File: src/rtl/irq_timer_pkg.sv
// Shared constants for the machine-mode timer/interrupt block: register offsets,
// pending/enable bit positions and reset values.
package irq_timer_pkg;

    localparam logic [4:0] MTIME_LO_OFF    = 5'h00;
    localparam logic [4:0] MTIME_HI_OFF    = 5'h04;
    localparam logic [4:0] MTIMECMP_LO_OFF = 5'h08;
    localparam logic [4:0] MTIMECMP_HI_OFF = 5'h0C;
    localparam logic [4:0] IRQ_EN_OFF      = 5'h10;
    localparam logic [4:0] IRQ_PEND_OFF    = 5'h14;

    localparam int unsigned IRQ_TIMER_BIT = 0;
    localparam int unsigned IRQ_EXT_BIT   = 1;

    localparam logic [63:0] MTIMECMP_RST = 64'hFFFF_FFFF_FFFF_FFFF;

    // Byte offset to word-aligned offset; the two low address bits are don't-care.
    function automatic logic [4:0] word_off(input logic [4:0] addr);
        return addr & 5'b11100;
    endfunction

endpackage

File: src/rtl/irq_timer_ctrl_sync.sv
// Two-flop synchronizer for an asynchronous request line followed by a
// single-cycle rising-edge pulse.
module irq_sync_edge (
    input  logic clk,
    input  logic rst,
    input  logic async_i,
    output logic rise_o
);

    logic sync1_q;
    logic sync2_q;
    logic dly_q;

    // Metastability filter plus one delay stage for edge detection.
    always_ff @(posedge clk or posedge rst) begin
        if (rst) begin
            sync1_q <= 1'b0;
            sync2_q <= 1'b0;
            dly_q   <= 1'b0;
        end else begin
            sync1_q <= async_i;
            sync2_q <= sync1_q;
            dly_q   <= sync2_q;
        end
    end

    assign rise_o = sync2_q & ~dly_q;

endmodule

File: src/rtl/irq_timer_ctrl.sv
// Machine-mode interrupt source: 64-bit mtime/mtimecmp pair with prescaler,
// edge-latched external request, and a small word-addressed MMIO slave.
module irq_timer_ctrl
    import irq_timer_pkg::*;
#(
    parameter int unsigned PRESCALE = 1
) (
    input  logic        clk,
    input  logic        rst,
    input  logic        bus_sel,
    input  logic        bus_we,
    input  logic [4:0]  bus_addr,
    input  logic [31:0] bus_wdata,
    output logic [31:0] bus_rdata,
    input  logic        ext_irq,
    output logic        interrupt
);

    localparam logic [15:0] PRESC_TC = 16'(PRESCALE - 1);

    logic [15:0] presc_q, presc_d;
    logic [63:0] mtime_q, mtime_d;
    logic [63:0] mtimecmp_q, mtimecmp_d;
    logic [1:0]  en_q, en_d;
    logic        ext_pend_q, ext_pend_d;
    logic        irq_q, irq_d;

    logic        tick_s;
    logic        wr_s;
    logic        rd_s;
    logic [4:0]  off_s;
    logic        ext_rise_s;
    logic        timer_pend_s;

    irq_sync_edge u_sync (
        .clk     (clk),
        .rst     (rst),
        .async_i (ext_irq),
        .rise_o  (ext_rise_s)
    );

    assign off_s        = word_off(bus_addr);
    assign wr_s         = bus_sel & bus_we;
    assign rd_s         = bus_sel & ~bus_we;
    assign tick_s       = (presc_q == PRESC_TC);
    assign timer_pend_s = (mtime_q >= mtimecmp_q);

    // Prescaler runs freely; software writes to mtime do not disturb its phase.
    always_comb begin
        presc_d = presc_q;
        if (tick_s) begin
            presc_d = 16'd0;
        end else begin
            presc_d = presc_q + 16'd1;
        end
    end

    // A write to either mtime half blocks the whole 64-bit increment that cycle.
    always_comb begin
        mtime_d = mtime_q;
        if (wr_s && (off_s == MTIME_LO_OFF)) begin
            mtime_d[31:0] = bus_wdata;
        end else if (wr_s && (off_s == MTIME_HI_OFF)) begin
            mtime_d[63:32] = bus_wdata;
        end else if (tick_s) begin
            mtime_d = mtime_q + 64'd1;
        end else begin
            mtime_d = mtime_q;
        end
    end

    // Compare, enable and external-pending next state; an edge beats a W1C.
    always_comb begin
        mtimecmp_d = mtimecmp_q;
        en_d       = en_q;
        ext_pend_d = ext_pend_q;
        if (wr_s && (off_s == MTIMECMP_LO_OFF)) begin
            mtimecmp_d[31:0] = bus_wdata;
        end else if (wr_s && (off_s == MTIMECMP_HI_OFF)) begin
            mtimecmp_d[63:32] = bus_wdata;
        end else begin
            mtimecmp_d = mtimecmp_q;
        end
        if (wr_s && (off_s == IRQ_EN_OFF)) begin
            en_d = bus_wdata[1:0];
        end else begin
            en_d = en_q;
        end
        if (ext_rise_s) begin
            ext_pend_d = 1'b1;
        end else if (wr_s && (off_s == IRQ_PEND_OFF) && bus_wdata[IRQ_EXT_BIT]) begin
            ext_pend_d = 1'b0;
        end else begin
            ext_pend_d = ext_pend_q;
        end
        irq_d = (timer_pend_s & en_q[IRQ_TIMER_BIT]) | (ext_pend_q & en_q[IRQ_EXT_BIT]);
    end

    // State registers.
    always_ff @(posedge clk or posedge rst) begin
        if (rst) begin
            presc_q    <= 16'd0;
            mtime_q    <= 64'd0;
            mtimecmp_q <= MTIMECMP_RST;
            en_q       <= 2'b00;
            ext_pend_q <= 1'b0;
            irq_q      <= 1'b0;
        end else begin
            presc_q    <= presc_d;
            mtime_q    <= mtime_d;
            mtimecmp_q <= mtimecmp_d;
            en_q       <= en_d;
            ext_pend_q <= ext_pend_d;
            irq_q      <= irq_d;
        end
    end

    assign interrupt = irq_q;

    // Read mux; zero whenever no read is in progress.
    always_comb begin
        bus_rdata = 32'd0;
        if (rd_s) begin
            case (off_s)
                MTIME_LO_OFF:    bus_rdata = mtime_q[31:0];
                MTIME_HI_OFF:    bus_rdata = mtime_q[63:32];
                MTIMECMP_LO_OFF: bus_rdata = mtimecmp_q[31:0];
                MTIMECMP_HI_OFF: bus_rdata = mtimecmp_q[63:32];
                IRQ_EN_OFF:      bus_rdata = {30'd0, en_q};
                IRQ_PEND_OFF:    bus_rdata = {30'd0, ext_pend_q, timer_pend_s};
                default:         bus_rdata = 32'd0;
            endcase
        end else begin
            bus_rdata = 32'd0;
        end
    end

endmodule
File: config.mk
export PLATFORM = ihp-sg13g2
export DESIGN_NAME = irq_timer_ctrl
export DESIGN_NICKNAME = d
export VERILOG_FILES = /design/src/rtl/irq_timer_pkg.sv /design/src/rtl/irq_timer_ctrl_sync.sv /design/src/rtl/irq_timer_ctrl.sv
export SDC_FILE = /design/constraint.sdc
export NUM_CORES = 1
export LEC_CHECK = 0
export ABC_AREA = 1
export BUFFER_PORTS_ARGS = -buffer_cell sg13g2_buf_4
export CAP_MARGIN = 10
export CORE_AREA = 18 18 313 257
export DETAILED_ROUTE_END_ITERATION = 8
export DIE_AREA = 0 0 331 275
export PLACE_DENSITY_LB_ADDON = 0.08
export SLEW_MARGIN = 15
export SYNTH_ARGS = -nofsm -noshare
export SYNTH_HDL_FRONTEND = slang
export SYNTH_SLANG_ARGS = --single-unit
File: constraint.sdc
create_clock -name clk -period 5.2 [get_ports clk]
set_clock_uncertainty 0.2 [all_clocks]
set_input_delay 1.04 -clock clk [delete_from_list [all_inputs] [get_ports clk]]
set_output_delay 1.04 -clock clk [all_outputs]
set_load 0.005 [all_outputs]
==> summary.md, run 1 <==
| Metric | Value |
|---|---|
| Dpl ws | approximately 1.3 ns |
| Wirelength per Cell | 33.4 µm |
| Most area-consuming cells after synthesis | dfrbpq_1, o21ai_1, nand2_1 |
| Final Hold Viols | 1 |
| Gr ovfl total | 0 |
| Hold crit path type | reg -> reg |
| Synth Cell Area | 17200 µm² |
| Outcome | finished with violations |
| Top cell type's share of synthesized area | 0.429 |
| Worst R2R Path Depth | 15 |
| Fin. max-slew vios | 0 |
| Max-Cap Viols | 0 |
| Share of cells above drive strength 1 | 0.0880 |
| Clock latency on the worst-skew pair | 0.29 ns |
| Worst Path Required | 3.96 ns |
| Worst slew margin | 0.796 |
| Vias in the first global route | about 10000 |
| Crit start category | primary input |
| Fin nets | 1512 |
| Final setup fails | 0 |
| P_leak | 3120 nW |
| Initial DRC count | 396 |
| Setup TNS | 0 ns |
| Largest net degree at the start of global routing | 17 |
| Cell area after placement | 18400 µm² |
| Die footprint | around 91000 µm² |
| Number of CTS-inserted buffers | 49 |
| CP arrival | 2.61 ns |
| RSZ-0062 raised after global routing | no |
| # IOs | 75 |
| Synth cell types | 26 |
| Syn nets | roughly 1400 |
| DRC Markers | 0 |
| Routed Antenna Nets | 0 |
| Post-synthesis sequential area ratio | 0.429 |
| Cell taking the most area after synthesis | dfrbpq_1 |
| Final WS setup | between 1 and 1.5 ns |
| Detailed-route via count | 9406 |
| Synth Register Bits | about 150 |
| Core footprint | about 69000 µm² |
| H-Tree Depth | 5 |
| Area grow syn2layout | 20.0% |
| Clk slew on worst S/H paths | 0.02 ns |
| Well Taps | 0 |
| Final wirelength | around 50 mm |
| # diodes | 0 |
| Gpl congestion | 0.495 |
| CP Class | in -> out |
| Die Ht | 275 µm |
| Worst-path maximum fanout | 8 |
| Total iterations of the first detailed-routing run | 4 |
| CTS max path bufs | 3 |
| Antenna violations before repair | 0 |
| Yosys warnings | 1 |
| Row cnt | 62 |
| Part of the cycle the worst path needs | 0.740 |
| Final worst path period need | 3.85 ns |
| Clk sinks | 151 |
| Hold Path Depth | 0 |
| Die extent in x | 331 µm |
| Clock Tree Root | buf_16 |
| Failing checks | negative hold slack, max-fanout violations |
| Final core occ | 0.299 |
| Cell count after synthesis | ~1300 |
| HPWL Detailed | roughly 40 mm |
| Pwr Density | 229 nW/µm² |
| First-pass GRT wire length | 74.0 mm |
| Pins over their fanout limit | 1 |
| Via/cell ratio | roughly 6.4 |
| Final Cell Area | 20700 µm² |
| Port bufs | 72 |
| Hold-fix buffers, CTS | 0 |
| Starting Density | 0.250 |
| Worst hold slack | -0.000386 ns |
| Top FF cell, synth | dfrbpq_1 |
| FMAX | 260 MHz |
| Total track usage | 0.0719 |
| Peak supply drop | 6.09 mV |
| TritonCTS clock tree | built |
| Setup repair bufs after CTS | 0 |
| CTS resizes | 0 |
| Least-Margin Pin Slew | ~0.51 ns |
| Avg Cell Area, Syn | between 10 and 15 µm² |
| Critical Path End Type | output port |
-- synthesized netlist by cell type, types with 5 or more instances --
master and count:
nor2b_1 10, nor3_2 8, nor3_1 21, xnor2_1 34
inv_1 208, nand3_1 38, nand2b_1 9, dfrbpq_1 151
xor2_1 7, nor4_1 21, a221oi_1 5, a22oi_1 86
nand4_1 19, o21ai_1 199, a21oi_1 125, buf_1 78
nor2_1 63, and2_1 5, nand2_1 224
-- power breakdown --
| part | internal [mW] | switching [mW] |
|---|---|---|
| sequential | 1.92 | 0.181 |
| combinational | 0.274 | 0.478 |
| clock | 1.37 | 0.512 |
-- worst max-delay path, stage by stage --
cell and delay, ns:
buf_4 0.06, nor2_1 0.08, nand2_1 0.11, inv_1 0.18, buf_1 0.23, buf_1 0.24, buf_1 0.22, a22oi_1 0.15
a21oi_1 0.15, buf_4 0.14
-- stage by stage --
stage | power [mW] | instances
finish | 4.73 | 1477
global route | 4.95 | 1477
CTS | 4.75 | 1477
detailed placement | 2.86 | 1419
global placement | 2.86 | 1419
floorplan | 2.61 | 1326
-- worst paths after layout --
path / end / from / slack, ns
setup / recovery: bus_rdata[11] / bus_addr[2] / 1.35
hold / removal: u_sync.sync2_q / u_sync.sync1_q / -0.0004
setup reg to reg: mtime_q[63] / mtime_q[1] / 1.53
hold reg to reg: u_sync.sync2_q / u_sync.sync1_q / -0.0004
max in group asynchronous: u_sync.sync1_q / rst / 2.89
min in group asynchronous: presc_q[8] / rst / 0.95
-- final cells by class --
type | instances | area [µm²]
multi-input cells | 886 | 8100
repair buffers | 174 | 1790
fillers | 4730 | 48400
clock inverters | 9 | 49.0
clock buffers | 49 | 2220
flip-flops and latches | 151 | 7400
inverters | 208 | 1130
-- metal layers --
| layer | GRT usage | vias to the layer above | wire [µm] |
|---|---|---|---|
| Metal5 | 0 | - | 96 |
| Metal4 | 0 | 2 | 853 |
| Metal3 | 0.124 | 125 | 23300 |
| Metal2 | 0.166 | 4431 | 25100 |
| Metal1 | - | 4848 | - |
-- kinds of logic after synthesis --
kind of cell | count (synthesis) | share of synthesized area
buf+inv | 289 | 0.101
xor+xnor | 41 | 0.0345
compound gates | 418 | 0.231
simple gates | 427 | 0.204
flops | 151 | 0.429
-- state kept, by name, indices dropped and copies added, names as in the netlist --
signal / count
u_sync.sync2_q: 1
mtimecmp_q: 64
en_q: 2
u_sync.sync1_q: 1
mtime_q: 64
interrupt: 1
ext_pend_q: 1
presc_q: 16
u_sync.dly_q: 1
-- layout by cell type (no fill, tap or decap), types with 49 or more instances in the layout --
cell type / n
a22oi_1: 86
a21oi_1: 125
buf_1: 102
inv_1: 217
nor2_1: 63
buf_16: 49
buf_4: 72
dfrbpq_1: 151
nand2_1: 224
o21ai_1: 199
Power figures use the tool's default switching activity.
==> run 2: changes to the inputs <==
==> constraint.sdc (replaced) <==
create_clock -name clk -period 3.4 [get_ports clk]
set_clock_uncertainty 0.2 [all_clocks]
set_input_delay 0.68 -clock clk [delete_from_list [all_inputs] [get_ports clk]]
set_output_delay 0.68 -clock clk [all_outputs]
set_load 0.005 [all_outputs]
==> run 2 against run 1 <==
Against the previous run:
- the flow finishes with violations (max-fanout violations)
- register-to-register slack lost 1.2 ns
- flip-flop and latch count is the same
- first-iteration DRC count is 0.25% lower
- clock power is 53% higher
- critical endpoint is now bus_rdata[0]
- highest routed layer unchanged
==> summary.md, run 2 (synthesis results as in run 1) <==
| Metric | Value |
|---|---|
| Outcome | finished with violations |
| Failing checks | max-fanout violations |
| Initial DRC count | 395 |
| Fin nets | 1535 |
| Final setup fails | 0 |
| First-pass GRT wire length | 74.5 mm |
| Worst Hold End | u_sync.dly_q |
| Dpl ws | 0.287 ns |
| Clock latency on the worst-skew pair | 0.30 ns |
| Well Taps | 0 |
| Antenna violations before repair | 0 |
| Final Hold Viols | 0 |
| Largest registers | mtime_q: 64 flops, mtimecmp_q: 64 flops, presc_q: 16 flops |
| Detailed-route via count | 9509 |
| Hold Path Depth | 0 |
| Core footprint | about 70000 µm² |
| Most common cell after layout, fill and taps aside | nand2_1 |
| CP Depth | 16 |
| Row cnt | 62 |
| Part of the cycle the worst path needs | 0.912 |
| Final wirelength | 50.5 mm |
| Hold crit path type | reg -> reg |
| Critical Path End Type | output port |
| Cell breakdown of the critical path | nor2_1, nor4_1, and2_1, inv_1, nor4_1, nand3_1, nand4_1, nand2_1, nand3_1, nand2_1, nand4_1, a21oi_1, nand2_1, nand2_1, a21oi_1, buf_4 |
| Peak supply drop | 9.86 mV |
| CP arrival | between 2 and 2.5 ns |
| Clock Tree Root | buf_16 |
| R2R Setup Slk | 0.35 ns |
| Gpl congestion | 0.498 |
| Cell mode on critical path | nand2_1 |
| Hold path start | u_sync.sync2_q |
| Final WS setup | roughly 0.3 ns |
| Max incr delay on CP | 0.29 ns |
| CTS max path bufs | 3 |
| Area grow syn2layout | 21.5% |
| Die footprint | just over 90000 µm² |
| Setup TNS | 0 ns |
| Total iterations of the first detailed-routing run | 4 |
| Least-Margin Pin Slew | 0.376 ns |
| CP max stage cell | dfrbpq_1 |
| # IOs | 75 |
| Worst Path Required | 2.52 ns |
| Final core occ | 0.303 |
| DRC Markers | 0 |
| Worst R2R Path Depth | 15 |
| Most frequent cells in the layout | nand2_1, inv_1, o21ai_1, dfrbpq_1, a21oi_1 |
| HPWL Detailed | 40.6 mm |
| Fin. max-slew vios | 0 |
| Pins over their fanout limit | 1 |
| H-Tree Depth | 5 |
| Sum of buffers and inverters on the critical path | 2 |
| Final worst path period need | 3.10 ns |
| CP Class | reg -> out |
| Routed Antenna Nets | 0 |
| Starting Density | 0.250 |
| Layout Cells excl Fill | 1500 |
| Share of cells above drive strength 1 | 0.0993 |
| Via/cell ratio | 6.34 |
| Reg-to-Reg Start | mtime_q[1] |
| Clk sinks | 151 |
| Gr ovfl total | 0 |
| Crit-path leading delay family | simple AND/OR/NAND/NOR gates |
| # diodes | 0 |
| Worst slew margin | 0.850 |
| FMAX | 323 MHz |
| Number of CTS-inserted buffers | 49 |
| Port bufs | 72 |
| Worst r2r dst | mtime_q[45] |
| Placed cell count | 1439 |
| Total track usage | 0.0729 |
| Largest net degree at the start of global routing | 17 |
| Clk slew on worst S/H paths | about 0.020 ns |
| Die Ht | between 200 and 300 µm |
| Max-Cap Viols | 0 |
| Die extent in x | roughly 330 µm |
| Worst-path maximum fanout | 7 |
| Vias in the first global route | 9989 |
| Final Cell Area | approximately 21000 µm² |
| Crit start category | flip-flop |
| P_leak | 3110 nW |
| Pwr Density | 346 nW/µm² |
| Wirelength per Cell | 33.7 µm |
| Cell area after placement | 18600 µm² |
| TritonCTS clock tree | built |
| RSZ-0062 raised after global routing | no |
[run 2: cell count changes in the layout (fill, tap and decap cells not counted), sizes merged]
| cell | previous run | this run |
|---|---|---|
| dlygate4sd3 | 0 | 1 |
| buf | 223 | 245 |
[run 2: final cells by class]
type                            instances  area (µm²)
Fill cell                            4731       48100
Multi-Input combinational cell        886        8100
Sequential cell                       151        7400
Clock buffer                           49        2220
Timing Repair Buffer                  197        2040
Inverter                              208        1130
Clock inverter                          9        49.0
[run 2: how the worst max path moves through the flow]
stage | startpoint | to | slack (ns)
floorplan | mtime_q[1] | mtime_q[63] | 0.97
global placement | mtime_q[1] | mtime_q[63] | 0.29
detailed placement | mtime_q[1] | mtime_q[63] | 0.29
CTS | mtime_q[37] | bus_rdata[0] | 0.20
global route | mtime_q[0] | bus_rdata[0] | 0.01
finish | mtime_q[37] | bus_rdata[0] | 0.30
[run 2: report_power, final]
| group | total, mW | switching (mW) | internal, mW |
|---|---|---|---|
| Sequential | 3.22 | 0.284 | 2.93 |
| Combinational | 1.15 | 0.725 | 0.424 |
| Clock | 2.88 | 0.782 | 2.09 |
| Total | 7.24 | 1.79 | 5.45 |
[run 2: worst register-to-register path, stage by stage, from the launching register on]
cell and delay (ns):
dfrbpq_1 0.25, nand3_1 0.17, nor3_2 0.16, nand4_1 0.22, nor3_2 0.15, nand4_1 0.24, nor3_2 0.14, nand4_1 0.28
nor3_2 0.20, nand4_1 0.13, buf_1 0.20, nor2_1 0.21, nand2_1 0.10, xnor2_1 0.11, o21ai_1 0.10, o21ai_1 0.07
[run 2: what timing repair did]
action / CTS / global route
resized for setup: 0 / 2
setup buffers: 0 / 2
endpoints found under the hold margin: 1 / 0
endpoints found under the setup margin: 0 / 3
hold buffers: 1 / 0
[run 2: metal layers]
layer,track usage,routed length [µm]
Metal5,0.000265,50
Metal3,0.128,24000
Metal4,0,735
Metal2,0.166,25700
[run 2: through the flow]
step	power, mW	hold WS [ns]
global placement	4.38	-0.0143
floorplan	3.98	-0.0164
finish	7.24	0.0137
CTS	7.28	0.0316
detailed placement	4.38	-0.0102
global route	7.58	0.0320
